**src/rtl/hw2_pipe_arb_if.sv**
```systemverilog
// Bundle between client logic, the round-robin scheduler and the external
// (a+/-b)*c datapath: two request channels, two response pulses, datapath I/O.
interface hw2_pipe_arb_if #(
    parameter int CNT_W = 16
);
    logic             req0_valid;
    logic [7:0]       req0_a;
    logic [7:0]       req0_b;
    logic [7:0]       req0_c;
    logic             req0_s;
    logic             req0_ready;
    logic             req1_valid;
    logic [7:0]       req1_a;
    logic [7:0]       req1_b;
    logic [7:0]       req1_c;
    logic             req1_s;
    logic             req1_ready;
    logic             rsp0_valid;
    logic [15:0]      rsp0_d;
    logic             rsp1_valid;
    logic [15:0]      rsp1_d;
    logic [7:0]       pipe_a;
    logic [7:0]       pipe_b;
    logic [7:0]       pipe_c;
    logic             pipe_s;
    logic [15:0]      pipe_d;
    logic [CNT_W-1:0] gnt_cnt0;
    logic [CNT_W-1:0] gnt_cnt1;

    modport slave (
        input  req0_valid, req0_a, req0_b, req0_c, req0_s,
        input  req1_valid, req1_a, req1_b, req1_c, req1_s,
        input  pipe_d,
        output req0_ready, req1_ready,
        output rsp0_valid, rsp0_d, rsp1_valid, rsp1_d,
        output pipe_a, pipe_b, pipe_c, pipe_s,
        output gnt_cnt0, gnt_cnt1
    );

    modport master (
        output req0_valid, req0_a, req0_b, req0_c, req0_s,
        output req1_valid, req1_a, req1_b, req1_c, req1_s,
        output pipe_d,
        input  req0_ready, req1_ready,
        input  rsp0_valid, rsp0_d, rsp1_valid, rsp1_d,
        input  pipe_a, pipe_b, pipe_c, pipe_s,
        input  gnt_cnt0, gnt_cnt1
    );
endinterface

```
**src/rtl/hw2_pipe_arb.sv**
```systemverilog
// Two-client round-robin front end for a fixed-latency (a+/-b)*c datapath;
// a tag shift register steers each result back to the client that issued it.
module hw2_pipe_arb #(
    parameter int PIPE_LAT = 3,
    parameter int CNT_W    = 16
) (
    input  logic            clk,
    input  logic            reset,
    hw2_pipe_arb_if.slave   bus
);

    function automatic logic [CNT_W-1:0] sat_inc(input logic [CNT_W-1:0] v);
        if (&v) begin
            return v;
        end else begin
            return v + {{(CNT_W-1){1'b0}}, 1'b1};
        end
    endfunction

    logic              grant0_s;
    logic              grant1_s;
    logic              hs_s;
    logic              gnt_id_s;

    logic              prio_q,      prio_d;
    logic [7:0]        pipe_a_q,    pipe_a_d;
    logic [7:0]        pipe_b_q,    pipe_b_d;
    logic [7:0]        pipe_c_q,    pipe_c_d;
    logic              pipe_s_q,    pipe_s_d;
    logic [PIPE_LAT:0] tag_vld_q,   tag_vld_d;
    logic [PIPE_LAT:0] tag_id_q,    tag_id_d;
    logic              rsp0_vld_q,  rsp0_vld_d;
    logic              rsp1_vld_q,  rsp1_vld_d;
    logic [15:0]       rsp0_dat_q,  rsp0_dat_d;
    logic [15:0]       rsp1_dat_q,  rsp1_dat_d;
    logic [CNT_W-1:0]  cnt0_q,      cnt0_d;
    logic [CNT_W-1:0]  cnt1_q,      cnt1_d;

    // Arbitration: a lone requester wins, a tie goes to the prio side; nothing is granted in reset.
    always_comb begin
        grant0_s = 1'b0;
        grant1_s = 1'b0;
        if (reset) begin
            grant0_s = 1'b0;
            grant1_s = 1'b0;
        end else if (bus.req0_valid && bus.req1_valid) begin
            grant0_s = ~prio_q;
            grant1_s = prio_q;
        end else begin
            grant0_s = bus.req0_valid;
            grant1_s = bus.req1_valid;
        end
    end

    assign hs_s     = grant0_s | grant1_s;
    assign gnt_id_s = grant1_s;

    // Next state: issue registers, tag shift, response routing and grant counters.
    always_comb begin
        prio_d     = prio_q;
        pipe_a_d   = pipe_a_q;
        pipe_b_d   = pipe_b_q;
        pipe_c_d   = pipe_c_q;
        pipe_s_d   = pipe_s_q;
        cnt0_d     = cnt0_q;
        cnt1_d     = cnt1_q;
        rsp0_vld_d = 1'b0;
        rsp1_vld_d = 1'b0;
        rsp0_dat_d = rsp0_dat_q;
        rsp1_dat_d = rsp1_dat_q;
        // Bubbles shift through too, so the last stage lines up with pipe_d.
        tag_vld_d  = {tag_vld_q[PIPE_LAT-1:0], hs_s};
        tag_id_d   = {tag_id_q[PIPE_LAT-1:0], gnt_id_s};

        if (hs_s) begin
            prio_d   = ~gnt_id_s;
            pipe_a_d = gnt_id_s ? bus.req1_a : bus.req0_a;
            pipe_b_d = gnt_id_s ? bus.req1_b : bus.req0_b;
            pipe_c_d = gnt_id_s ? bus.req1_c : bus.req0_c;
            pipe_s_d = gnt_id_s ? bus.req1_s : bus.req0_s;
        end else begin
            prio_d   = prio_q;
        end

        if (grant0_s) begin
            cnt0_d = sat_inc(cnt0_q);
        end else begin
            cnt0_d = cnt0_q;
        end

        if (grant1_s) begin
            cnt1_d = sat_inc(cnt1_q);
        end else begin
            cnt1_d = cnt1_q;
        end

        if (tag_vld_q[PIPE_LAT] && tag_id_q[PIPE_LAT]) begin
            rsp1_vld_d = 1'b1;
            rsp1_dat_d = bus.pipe_d;
        end else if (tag_vld_q[PIPE_LAT]) begin
            rsp0_vld_d = 1'b1;
            rsp0_dat_d = bus.pipe_d;
        end else begin
            rsp0_vld_d = 1'b0;
            rsp1_vld_d = 1'b0;
        end
    end

    // State registers with synchronous reset; clearing the tags drops in-flight results.
    always_ff @(posedge clk) begin
        if (reset) begin
            prio_q     <= 1'b0;
            pipe_a_q   <= 8'h00;
            pipe_b_q   <= 8'h00;
            pipe_c_q   <= 8'h00;
            pipe_s_q   <= 1'b0;
            tag_vld_q  <= '0;
            tag_id_q   <= '0;
            rsp0_vld_q <= 1'b0;
            rsp1_vld_q <= 1'b0;
            rsp0_dat_q <= 16'h0000;
            rsp1_dat_q <= 16'h0000;
            cnt0_q     <= '0;
            cnt1_q     <= '0;
        end else begin
            prio_q     <= prio_d;
            pipe_a_q   <= pipe_a_d;
            pipe_b_q   <= pipe_b_d;
            pipe_c_q   <= pipe_c_d;
            pipe_s_q   <= pipe_s_d;
            tag_vld_q  <= tag_vld_d;
            tag_id_q   <= tag_id_d;
            rsp0_vld_q <= rsp0_vld_d;
            rsp1_vld_q <= rsp1_vld_d;
            rsp0_dat_q <= rsp0_dat_d;
            rsp1_dat_q <= rsp1_dat_d;
            cnt0_q     <= cnt0_d;
            cnt1_q     <= cnt1_d;
        end
    end

    assign bus.req0_ready = grant0_s;
    assign bus.req1_ready = grant1_s;
    assign bus.pipe_a     = pipe_a_q;
    assign bus.pipe_b     = pipe_b_q;
    assign bus.pipe_c     = pipe_c_q;
    assign bus.pipe_s     = pipe_s_q;
    assign bus.rsp0_valid = rsp0_vld_q;
    assign bus.rsp1_valid = rsp1_vld_q;
    assign bus.rsp0_d     = rsp0_dat_q;
    assign bus.rsp1_d     = rsp1_dat_q;
    assign bus.gnt_cnt0   = cnt0_q;
    assign bus.gnt_cnt1   = cnt1_q;

endmodule

```
**src/flat_wrapper.sv**
```systemverilog
// flat-port wrapper written by rule: the top's interface ports become plain ports
module hw2_pipe_arb_flat 
#(
    parameter int PIPE_LAT = 3,
    parameter int CNT_W    = 16
)
  (clk, reset, bus_req0_valid, bus_req0_a, bus_req0_b, bus_req0_c, bus_req0_s, bus_req1_valid, bus_req1_a, bus_req1_b, bus_req1_c, bus_req1_s, bus_pipe_d, bus_req0_ready, bus_req1_ready, bus_rsp0_valid, bus_rsp0_d, bus_rsp1_valid, bus_rsp1_d, bus_pipe_a, bus_pipe_b, bus_pipe_c, bus_pipe_s, bus_gnt_cnt0, bus_gnt_cnt1);
  hw2_pipe_arb_if #(.CNT_W(CNT_W)) bus_i ();
  input  logic clk;
  input  logic reset;
  input wire logic [$bits(bus_i.req0_valid)-1:0] bus_req0_valid;
  input wire logic [$bits(bus_i.req0_a)-1:0] bus_req0_a;
  input wire logic [$bits(bus_i.req0_b)-1:0] bus_req0_b;
  input wire logic [$bits(bus_i.req0_c)-1:0] bus_req0_c;
  input wire logic [$bits(bus_i.req0_s)-1:0] bus_req0_s;
  input wire logic [$bits(bus_i.req1_valid)-1:0] bus_req1_valid;
  input wire logic [$bits(bus_i.req1_a)-1:0] bus_req1_a;
  input wire logic [$bits(bus_i.req1_b)-1:0] bus_req1_b;
  input wire logic [$bits(bus_i.req1_c)-1:0] bus_req1_c;
  input wire logic [$bits(bus_i.req1_s)-1:0] bus_req1_s;
  input wire logic [$bits(bus_i.pipe_d)-1:0] bus_pipe_d;
  output wire logic [$bits(bus_i.req0_ready)-1:0] bus_req0_ready;
  output wire logic [$bits(bus_i.req1_ready)-1:0] bus_req1_ready;
  output wire logic [$bits(bus_i.rsp0_valid)-1:0] bus_rsp0_valid;
  output wire logic [$bits(bus_i.rsp0_d)-1:0] bus_rsp0_d;
  output wire logic [$bits(bus_i.rsp1_valid)-1:0] bus_rsp1_valid;
  output wire logic [$bits(bus_i.rsp1_d)-1:0] bus_rsp1_d;
  output wire logic [$bits(bus_i.pipe_a)-1:0] bus_pipe_a;
  output wire logic [$bits(bus_i.pipe_b)-1:0] bus_pipe_b;
  output wire logic [$bits(bus_i.pipe_c)-1:0] bus_pipe_c;
  output wire logic [$bits(bus_i.pipe_s)-1:0] bus_pipe_s;
  output wire logic [$bits(bus_i.gnt_cnt0)-1:0] bus_gnt_cnt0;
  output wire logic [$bits(bus_i.gnt_cnt1)-1:0] bus_gnt_cnt1;
  assign bus_i.req0_valid = bus_req0_valid;
  assign bus_i.req0_a = bus_req0_a;
  assign bus_i.req0_b = bus_req0_b;
  assign bus_i.req0_c = bus_req0_c;
  assign bus_i.req0_s = bus_req0_s;
  assign bus_i.req1_valid = bus_req1_valid;
  assign bus_i.req1_a = bus_req1_a;
  assign bus_i.req1_b = bus_req1_b;
  assign bus_i.req1_c = bus_req1_c;
  assign bus_i.req1_s = bus_req1_s;
  assign bus_i.pipe_d = bus_pipe_d;
  assign bus_req0_ready = bus_i.req0_ready;
  assign bus_req1_ready = bus_i.req1_ready;
  assign bus_rsp0_valid = bus_i.rsp0_valid;
  assign bus_rsp0_d = bus_i.rsp0_d;
  assign bus_rsp1_valid = bus_i.rsp1_valid;
  assign bus_rsp1_d = bus_i.rsp1_d;
  assign bus_pipe_a = bus_i.pipe_a;
  assign bus_pipe_b = bus_i.pipe_b;
  assign bus_pipe_c = bus_i.pipe_c;
  assign bus_pipe_s = bus_i.pipe_s;
  assign bus_gnt_cnt0 = bus_i.gnt_cnt0;
  assign bus_gnt_cnt1 = bus_i.gnt_cnt1;
  hw2_pipe_arb #(.PIPE_LAT(PIPE_LAT), .CNT_W(CNT_W)) u_core (.clk(clk), .reset(reset), .bus(bus_i));
endmodule
```
**config.mk**
```make
export PLATFORM = ihp-sg13g2
export DESIGN_NAME = hw2_pipe_arb_flat
export DESIGN_NICKNAME = d
export VERILOG_FILES = /design/src/rtl/hw2_pipe_arb_if.sv /design/src/rtl/hw2_pipe_arb.sv /design/src/flat_wrapper.sv
export SDC_FILE = /design/constraint.sdc
export NUM_CORES = 1
export LEC_CHECK = 0
export ABC_AREA = 1
export ABC_CLOCK_PERIOD_IN_PS = 3200
export BUFFER_PORTS_ARGS = -buffer_cell sg13g2_buf_2
export CELL_PAD_IN_SITES_DETAIL_PLACEMENT = 0
export CELL_PAD_IN_SITES_GLOBAL_PLACEMENT = 1
export CORE_AREA = 22 22 189 151
export CTS_CLUSTER_SIZE = 5
export DETAILED_ROUTE_END_ITERATION = 7
export DIE_AREA = 0 0 211 173
export PLACE_DENSITY_LB_ADDON = 0.15
export SKIP_CTS_REPAIR_TIMING = 1
export SLEW_MARGIN = 20
export SYNTH_ARGS = -nofsm -noshare
export SYNTH_HDL_FRONTEND = slang
export SYNTH_SLANG_ARGS = --single-unit
```
**constraint.sdc**
```tcl
create_clock -name clk -period 3.2 [get_ports clk]
set_input_delay 0 -clock clk [delete_from_list [all_inputs] [get_ports clk]]
set_output_delay 0 -clock clk [all_outputs]
set_load 0.02 [all_outputs]
```
==> results.py, run 1 <==
metrics = {
    "place": {
        "place.gp.congestion": 0.589,
        "hpwl_um": 15700,
        "io_buffers": 162,
        "placement.cell_area_mm2": 0.0107,
        "dp_slack_ns": 1.15,
        "placed_cells": 797,
    },
    "worst_setup_path": {
        "crit_type": "reg2reg",
        "crit_arrival_ns": 2.32,
        "startpoint": "u_core.prio_q$_SDFFE_PP0P_",
        "crit_required_ns": 3.38,
        "reg2reg_depth": 9,
        "crit_chain": "o21ai_1 > nor2_1 > nor2_1 > inv_1 > buf_1 > buf_1 > o21ai_1 > a21oi_1 > dlygate4sd3_1",
        "crit_fanout": 8,
        "critPathSlowestCell": "dlygate4sd3_1",
        "timing.rr.start": "u_core.prio_q$_SDFFE_PP0P_",
        "worst_setup_path_start_kind": "flip-flop",
        "critical_path.max_stage_delay_ns": 0.38,
        "cp-end-kind": "flip-flop",
    },
    "timing": {
        "grt_setup_unrepaired": "no",
        "final.setup.tns_ns": 0,
        "holdWs_ns": -0.0352,
        "hold_viol": 3,
        "period_minus_slack_ns": 2.14,
        "finalSetupViolCount": 0,
        "drv_fanout": 1,
        "finalCritPeriodShare_pct": 67.0,
        "slew_viol_final": 0,
        "maxSlewHeadroom_pct": 84.7,
        "fmax_ghz": 0.467,
        "finClkSkew_ns": 0.00944,
        "worstMarginPinSlew_ns": 0.384,
        "worst_slack_ns": 1.06,
    },
    "synth": {
        "yosysMostFrequentCell": "dfrbpq_1",
        "synth_comb_area_leader": "simple AND/OR/NAND/NOR gates",
        "synth_area_leaders": "dfrbpq_1, o21ai_1, a21oi_1",
        "ys.flop_type": "dfrbpq_1",
        "synth-seq-cells": 100,
        "ys_seq_area_share_pct": 57.9,
        "syn_inst": 528,
        "synth_compound_area_share_pct": 16.1,
        "synthTopCellsByCount": "dfrbpq_1, o21ai_1, nand2_1",
        "syn_area_mm2": 0.00846,
        "syn_area_per_cell_um2": 16.0,
        "netlist.area_leader.share_pct": 57.9,
        "synthDistinctLibCells": 23,
        "synth_mux_area_share_pct": 0,
        "synth-simple-area-share_pct": 17.4,
        "yosysWarnings": 1,
        "synth_area_leader_cell": "dfrbpq_1",
        "synth-xor-area-share_pct": 1.37,
    },
    "die": {
        "die_h_um": 173,
        "ios": 163,
        "die_area_mm2": 0.0365,
        "taps": 0,
        "start_util_pct": 40.7,
        "die_w_um": 211,
        "row_count": 33,
        "core_mm2": 0.0208,
    },
    "power_and_ir_drop": {
        "power.density_mw_per_mm2": 251,
        "p_leak_nw": 601,
        "ir_worst_vdd_uv": 3160,
        "power_mw": 3.14,
    },
    "outcome": {
        "status": "finished with violations",
        "violations": "hold timing, fanout limit",
    },
    "hold_path": {
        "hp-start": "bus_req0_c[5]",
        "whs_path_depth": 5,
        "hold_class": "in2reg",
    },
    "drt": {
        "drtIter0Drc": 209,
        "routed_wl_um": 20300,
        "wl_metal2_um": 10900,
        "antenna_left": 0,
        "dr_wl_metal3_um": 9310,
        "wl_metal4_um": 87,
        "drtPass1Iterations": 4,
        "viasPerCell": 4.86,
        "via_count": 4319,
        "drc": 0,
        "wl_per_cell_um": 22.8,
    },
    "global_route": {
        "grt_overflow_total": 0,
        "grt_usage_pct": 7.15,
        "antenna_found_initial": 0,
        "first_global_vias": 4366,
        "grt_pass1_wl_um": 29400,
        "grt_max_degree": 17,
    },
    "clock_network": {
        "clock_latency_ns": 0.30,
        "h-tree-depth": 4,
        "cts-root-buf": "buf_8",
        "cts_tree": "built",
        "cts.clk_slew.worst_paths_ns": 0.03,
        "cts-buffers-inserted": 17,
        "cts_sinks": 100,
        "cts_max_path_buffers": 2,
    },
    "layout": {
        "drive_gt1_share_pct": 20.9,
        "fin_util_pct": 60.3,
        "instances_no_fill": 889,
        "layout.nets": 949,
        "n_antenna_cell": 0,
        "final_area_mm2": 0.0125,
        "area_growth_pct": 47.9,
    },
    "flow_run": {
        "maxCapViolCount": 0,
    },
}
## flip-flops by register name (all words and copies together) (netlist names)
signal and flops:
u_core.bus.pipe_s 1, u_core.bus.rsp0_d 16, u_core.bus.gnt_cnt1 16, u_core.bus.rsp1_valid 1, u_core.bus.rsp0_valid 1, u_core.bus.rsp1_d 16, u_core.bus.pipe_b 8, u_core.bus.gnt_cnt0 16
u_core.bus.pipe_a 8, u_core.bus.pipe_c 8, u_core.tag_id_q 4, u_core.prio_q 1, u_core.tag_vld_q 4
## where the power goes
part | switching, mW | internal, mW | total, mW
combinational | 0.124 | 0.121 | 0.245
sequential | 0.0145 | 1.74 | 1.76
clock | 0.381 | 0.760 | 1.14
## cells in the final DEF, fill, tap and decap left out, drive strengths merged
cell and instances:
and3 1, nand2b 20, inv 73, nand2 76, xor2 2, nand3 24, dfrbpq 100, a22oi 3
nor2b 17, buf 220, nor3 10, a21o 1, tiehi 100, nor2 24, dlygate4sd3 63, a221oi 1
o21ai 79, nand4 4, xnor2 6, a21oi 65
## cell type report
type	count	area (um^2)
clock buffer	17	749
timing repair buffer	266	2800
inverter	61	332
tie	100	726
multi-input combinational	333	2950
fill	1092	8260
sequential	100	4900
clock inverter	12	65.3
## per-layer routing
layer   up-vias  share of wire, %  GRT usage [%]
Metal1     2412                 -              -
Metal2     1884                54           16.8
Metal3       23                46           12.2
Metal4        0              0.43         0.0601
Metal5        -                 0              0
## kinds of logic after synthesis
group / Yosys count
buf+inv: 94
simple gates: 176
other cells: 1
compound gates: 149
flops: 100
xor+xnor: 8
## worst max-delay path, delay by kind of cell (launching register included)
kind	cells	cell delay (ns)
buffers and inverters	4	0.93
flip-flops	1	0.19
AO/OA/AOI/OAI	3	0.48
AND/OR/NAND/NOR	2	0.44
## final timing paths
kind / to / slack [ns]
setup reg to reg: u_core.bus.pipe_c[6]$_SDFFE_PP0P_ / 1.06
hold / removal: u_core.bus.pipe_c[5]$_SDFFE_PP0P_ / -0.04
setup / recovery: u_core.bus.pipe_c[6]$_SDFFE_PP0P_ / 1.06
hold reg to reg: u_core.tag_vld_q[3]$_SDFF_PP0_ / 0.25
No activity file was read; power rests on OpenSTA's default activity.
==> inputs of run 2 (changes only) <==
ABC_AREA = 0   (was 1)
ABC_CLOCK_PERIOD_IN_PS = 1800   (was 3200)
CORE_AREA = 22 22 204 162   (was 22 22 189 151)
DIE_AREA = 0 0 226 184   (was 0 0 211 173)
clock period = 1.8 ns   (was 3.2 ns; I/O delays follow)
==> results.py, run 2 <==
metrics = {
    "outcome": {
        "status": "finished with violations",
        "violations": "fanout limit",
    },
    "drt": {
        "wl_per_cell_um": 24.8,
        "routed_wl_um": 21900,
        "via_count": 4628,
        "wl_metal4_um": 240,
        "antenna_left": 0,
        "drc": 0,
        "dr_wl_metal3_um": 10100,
        "wl_metal2_um": 11500,
        "viasPerCell": 5.24,
        "drtIter0Drc": 124,
        "drtPass1Iterations": 4,
    },
    "die": {
        "taps": 0,
        "core_mm2": 0.0248,
        "ios": 163,
        "die_h_um": 184,
        "start_util_pct": 36.6,
        "die_area_mm2": 0.0416,
        "row_count": 36,
        "die_w_um": 226,
    },
    "timing": {
        "period_minus_slack_ns": 1.65,
        "finalSetupViolCount": 0,
        "maxSlewHeadroom_pct": 84.6,
        "worstMarginPinSlew_ns": 0.387,
        "finalCritPeriodShare_pct": 91.9,
        "fmax_ghz": 0.604,
        "slew_viol_final": 0,
        "drv_fanout": 1,
        "hold_viol": 0,
        "finClkSkew_ns": 0.00480,
    },
    "layout": {
        "layout_common_cells": "buf_2, dfrbpq_1, tiehi",
        "fill_cells": 1424,
        "multi_input_area_mm2": 0.00351,
        "final_common_cell": "buf_2",
        "register_area_mm2": 0.00490,
        "instances_no_fill": 884,
        "area_growth_pct": 44.2,
        "fin_util_pct": 52.8,
        "n_antenna_cell": 0,
        "layout.nets": 944,
        "drive_gt1_share_pct": 21.7,
    },
    "clock_network": {
        "cts.clk_slew.worst_paths_ns": 0.03,
        "cts-root-buf": "buf_8",
        "cts_sinks": 100,
        "cts_tree": "built",
        "cts-buffers-inserted": 17,
        "h-tree-depth": 4,
        "clock_latency_ns": 0.30,
        "cts_max_path_buffers": 2,
    },
    "power_and_ir_drop": {
        "ir_worst_vdd_uv": 6770,
        "p_leak_nw": 808,
        "power.density_mw_per_mm2": 433,
    },
    "synth": {
        "synthDistinctLibCells": 34,
        "synth_area_leaders": "dfrbpq_1, a221oi_1, nor2_1",
        "syn_area_per_cell_um2": 17.4,
        "synth-seq-cells": 100,
        "syn_inst": 522,
        "yosysMostFrequentCell": "dfrbpq_1",
        "netlist.area_leader.share_pct": 54.1,
        "syn_area_mm2": 0.00906,
        "ys_seq_area_share_pct": 54.1,
        "synthTopCellsByCount": "dfrbpq_1, nor2_1, nand2_1",
        "yosysWarnings": 1,
        "synth_area_leader_cell": "dfrbpq_1",
        "ys.flop_type": "dfrbpq_1",
    },
    "worst_setup_path": {
        "crit_fanout": 8,
        "ff2ff_setup_slack_ns": 0.15,
        "cp-end-kind": "flip-flop",
        "crit_required_ns": 1.98,
        "crit_arrival_ns": 1.84,
        "reg2reg_depth": 7,
        "worst_setup_path_start_kind": "flip-flop",
        "crit_type": "reg2reg",
    },
    "flow_run": {
        "maxCapViolCount": 0,
    },
    "global_route": {
        "grt_max_degree": 17,
        "grt_overflow_total": 0,
        "antenna_found_initial": 0,
        "first_global_vias": 4848,
        "grt_usage_pct": 7.02,
        "grt_pass1_wl_um": 33100,
    },
    "place": {
        "hpwl_um": 17500,
        "place.gp.congestion": 0.568,
        "io_buffers": 162,
        "placed_cells": 789,
    },
    "hold_path": {
        "whs_path_depth": 3,
        "hold_class": "in2reg",
    },
}
-- run 2: cell types whose count changed after synthesis, moves of 14 or more --
cell / delta
nor2_1: +31
and3_1: +26
nand2_1: -30
a221oi_1: +31
nor3_1: +27
a22oi_1: +14
nand2b_1: -14
o21ai_1: -73
a21oi_1: -34
inv_1: -29
nand3_1: -14
-- run 2: path summary, 6_finish.rpt --
path,from,endpoint
min reg2reg,u_core.tag_vld_q[1]$_SDFF_PP0_,u_core.tag_vld_q[2]$_SDFF_PP0_
max,u_core.prio_q$_SDFFE_PP0P_,u_core.bus.pipe_c[0]$_SDFFE_PP0P_
min,reset,u_core.prio_q$_SDFFE_PP0P_
max reg2reg,u_core.prio_q$_SDFFE_PP0P_,u_core.bus.pipe_c[0]$_SDFFE_PP0P_
-- run 2: final cells by class --
cell class              instances  share of cell area [%]
clock buffers                  17                    5.74
clock inverters                12                   0.500
inverters                      32                    1.33
multi-input cells             341                    26.8
flip-flops and latches        100                    37.5
tie cells                     100                    5.56
repair buffers                282                    22.5
-- run 2: power breakdown --
| group | total, mW | internal [mW] | switching (mW) |
|---|---|---|---|
| clock network | 2.03 | 1.35 | 0.681 |
| logic | 0.482 | 0.244 | 0.238 |
| registers | 3.14 | 3.11 | 0.0356 |
| total | 5.66 | 4.70 | 0.955 |
-- run 2: cells by family after synthesis --
group	Yosys count	share of synthesized area, %
simple gates	240	25.0
flops	100	54.1
compound gates	89	11.3
buf+inv	80	7.15
mux	12	2.40
other cells	1	0.0801
-- run 2: worst max-delay path, stage by stage, from the launching register on --
cell	delay, ns
dfrbpq_1	0.19
nand2b_1	0.23
buf_1	0.16
buf_1	0.16
buf_1	0.17
a221oi_1	0.18
nor3_1	0.06
dlygate4sd3_1	0.38
-- run 2: through the flow --
step	setup slack (ns)	hold slack, ns	total power, mW	cell area (um^2)	setup TNS [ns]
final	0.146	0.0108	5.66	13100	0
after CTS	0.290	-0.142	5.61	12000	0
after floorplan	0.569	0.106	3.40	9780	0
after detailed placement	0.485	0.187	3.55	11200	0
after global routing	-0.0208	0.0161	5.85	13100	-0.0350
after global placement	0.533	0.184	3.54	11200	0
-- run 2: routing by layer --
metal / global-route usage, % / share of wire, %
Metal5: 0 / 0
Metal4: 0 / 1.1
Metal3: 11.8 / 46
Metal2: 16.8 / 53
==> inputs of run 3 (changes only) <==
RECOVER_POWER = 50   (was not set)
==> results.py, run 3 (synthesis gave the netlist of run 2 again) <==
metrics = {
    "global_route": {
        "grt_pass1_wl_um": 33100,
        "grt_usage_pct": 7.02,
        "antenna_found_initial": 0,
        "grt_max_degree": 17,
        "first_global_vias": 4848,
        "grt_overflow_total": 0,
    },
    "worst_setup_path": {
        "worst_setup_path_start_kind": "flip-flop",
        "cp-end-kind": "flip-flop",
        "critPathSlowestCell": "dlygate4sd3_1",
        "cpMostUsedCell": "buf_1",
        "endpoint": "u_core.bus.pipe_c[0]$_SDFFE_PP0P_",
        "timing.rr.start": "u_core.prio_q$_SDFFE_PP0P_",
        "reg2reg_depth": 7,
        "crit_arrival_ns": 1.83,
        "crit_type": "reg2reg",
        "r2r-end": "u_core.bus.pipe_c[0]$_SDFFE_PP0P_",
        "crit_fanout": 8,
        "critical_path.max_stage_delay_ns": 0.38,
        "crit_required_ns": 1.98,
        "startpoint": "u_core.prio_q$_SDFFE_PP0P_",
        "crit_chain": "nand2b_1 > buf_1 > buf_1 > buf_1 > a221oi_1 > nor3_1 > dlygate4sd3_1",
        "ff2ff_setup_slack_ns": 0.15,
    },
    "power_and_ir_drop": {
        "p_leak_nw": 805,
        "seqPwrFrac_pct": 55.7,
        "switching_power_uw": 950,
        "swShare_pct": 16.8,
        "ir_worst_vdd_uv": 5650,
        "power.share.combinational_pct": 8.3,
        "clockPowerShare_pct": 36.0,
        "power.density_mw_per_mm2": 437,
        "internal_power_mw": 4.69,
    },
    "outcome": {
        "status": "finished with violations",
        "violations": "fanout limit",
    },
    "clock_network": {
        "clock_latency_ns": 0.30,
        "cts_tree": "built",
        "cts.clk_slew.worst_paths_ns": 0.03,
        "cts_max_path_buffers": 2,
        "cts-buffers-inserted": 17,
        "h-tree-depth": 4,
        "cts-root-buf": "buf_8",
        "cts_sinks": 100,
    },
    "die": {
        "taps": 0,
        "core_mm2": 0.0248,
        "die_area_mm2": 0.0416,
        "row_count": 36,
        "start_util_pct": 36.6,
        "die_w_um": 226,
        "ios": 163,
        "die_h_um": 184,
    },
    "drt": {
        "viasPerCell": 5.21,
        "wl_per_cell_um": 24.6,
        "antenna_left": 0,
        "routed_wl_um": 21700,
        "drc": 0,
        "drtPass1Iterations": 4,
        "drtIter0Drc": 133,
        "via_count": 4605,
    },
    "timing": {
        "drv_fanout": 1,
        "holdWs_ns": 0.0249,
        "finClkSkew_ns": 0.00440,
        "fmax_ghz": 0.605,
        "maxSlewHeadroom_pct": 84.4,
        "final.setup.tns_ns": 0,
        "worstMarginPinSlew_ns": 0.391,
        "hold_viol": 0,
        "worst_slack_ns": 0.148,
        "finalSetupViolCount": 0,
        "period_minus_slack_ns": 1.65,
        "finalCritPeriodShare_pct": 91.8,
        "slew_viol_final": 0,
    },
    "layout": {
        "area_growth_pct": 42.4,
        "layout_common_cells": "buf_1, dfrbpq_1, tiehi",
        "drive_gt1_share_pct": 11.4,
        "fill_cells": 1468,
        "n_antenna_cell": 0,
        "register_area_mm2": 0.00490,
        "multi_input_area_mm2": 0.00351,
        "final_common_cell": "buf_1",
        "layout.nets": 944,
        "instances_no_fill": 884,
    },
    "place": {
        "place.gp.congestion": 0.568,
        "dp_slack_ns": 0.485,
        "hpwl_um": 17500,
        "placed_cells": 789,
        "io_buffers": 162,
    },
    "hold_path": {
        "hold_class": "in2reg",
    },
    "flow_run": {
        "maxCapViolCount": 0,
    },
}
## run 3: how the worst min path moves through the flow
stage	startpoint	to	slack, ns	cells past startpoint
after detailed placement	bus_pipe_d[8]	u_core.bus.rsp0_d[8]$_SDFFE_PP0P_	0.19	3
after CTS	bus_pipe_d[12]	u_core.bus.rsp0_d[12]$_SDFFE_PP0P_	-0.14	3
after global routing	reset	u_core.prio_q$_SDFFE_PP0P_	0.03	3
after global placement	bus_pipe_d[1]	u_core.bus.rsp0_d[1]$_SDFFE_PP0P_	0.18	3
final	reset	u_core.prio_q$_SDFFE_PP0P_	0.02	3
after floorplan	bus_pipe_d[0]	u_core.bus.rsp0_d[0]$_SDFFE_PP0P_	0.11	2
## run 3: per-layer routing
| metal | track usage, % | up-vias | wire length [um] |
|---|---|---|---|
| Metal5 | 0 | - | 0 |
| Metal1 | - | 2534 | - |
| Metal4 | 0 | 0 | 185 |
| Metal3 | 11.8 | 29 | 10100 |
| Metal2 | 16.8 | 2042 | 11500 |
## run 3: through the flow
stage	instance area, um^2	total power, mW	utilization [%]
6_report	12900	5.64	52.1
5_1_grt	12900	5.84	52.1
4_1_cts	12000	5.61	48.4
3_5_place_dp	11200	3.55	45.1
3_3_place_gp	11200	3.54	45.1
2_1_floorplan	9780	3.40	-
## run 3: layout make-up
class                      instances  share of cell area [%]
clock buffer                      17                    5.81
clock inverter                    12                   0.506
inverter                          32                    1.35
multi-input combinational        341                    27.2
sequential                       100                    38.0
tie                              100                    5.63
timing repair buffer             282                    21.5
## run 3: critical path, delay by kind of cell (launching register included)
| kind | cells | cell delay [ns] |
|---|---|---|
| buffers and inverters | 4 | 0.87 |
| AND/OR/NAND/NOR | 2 | 0.29 |
| flip-flops | 1 | 0.19 |
| AO/OA/AOI/OAI | 1 | 0.18 |
## run 3: power by group through the flow
stage | clock network, mW | registers (mW) | logic, mW
floorplan | 0 | 3.20 | 0.201
global placement | 0 | 3.17 | 0.374
detailed placement | 0 | 3.17 | 0.379
CTS | 2.09 | 3.14 | 0.380
global route | 2.17 | 3.15 | 0.521
finish | 2.03 | 3.14 | 0.470
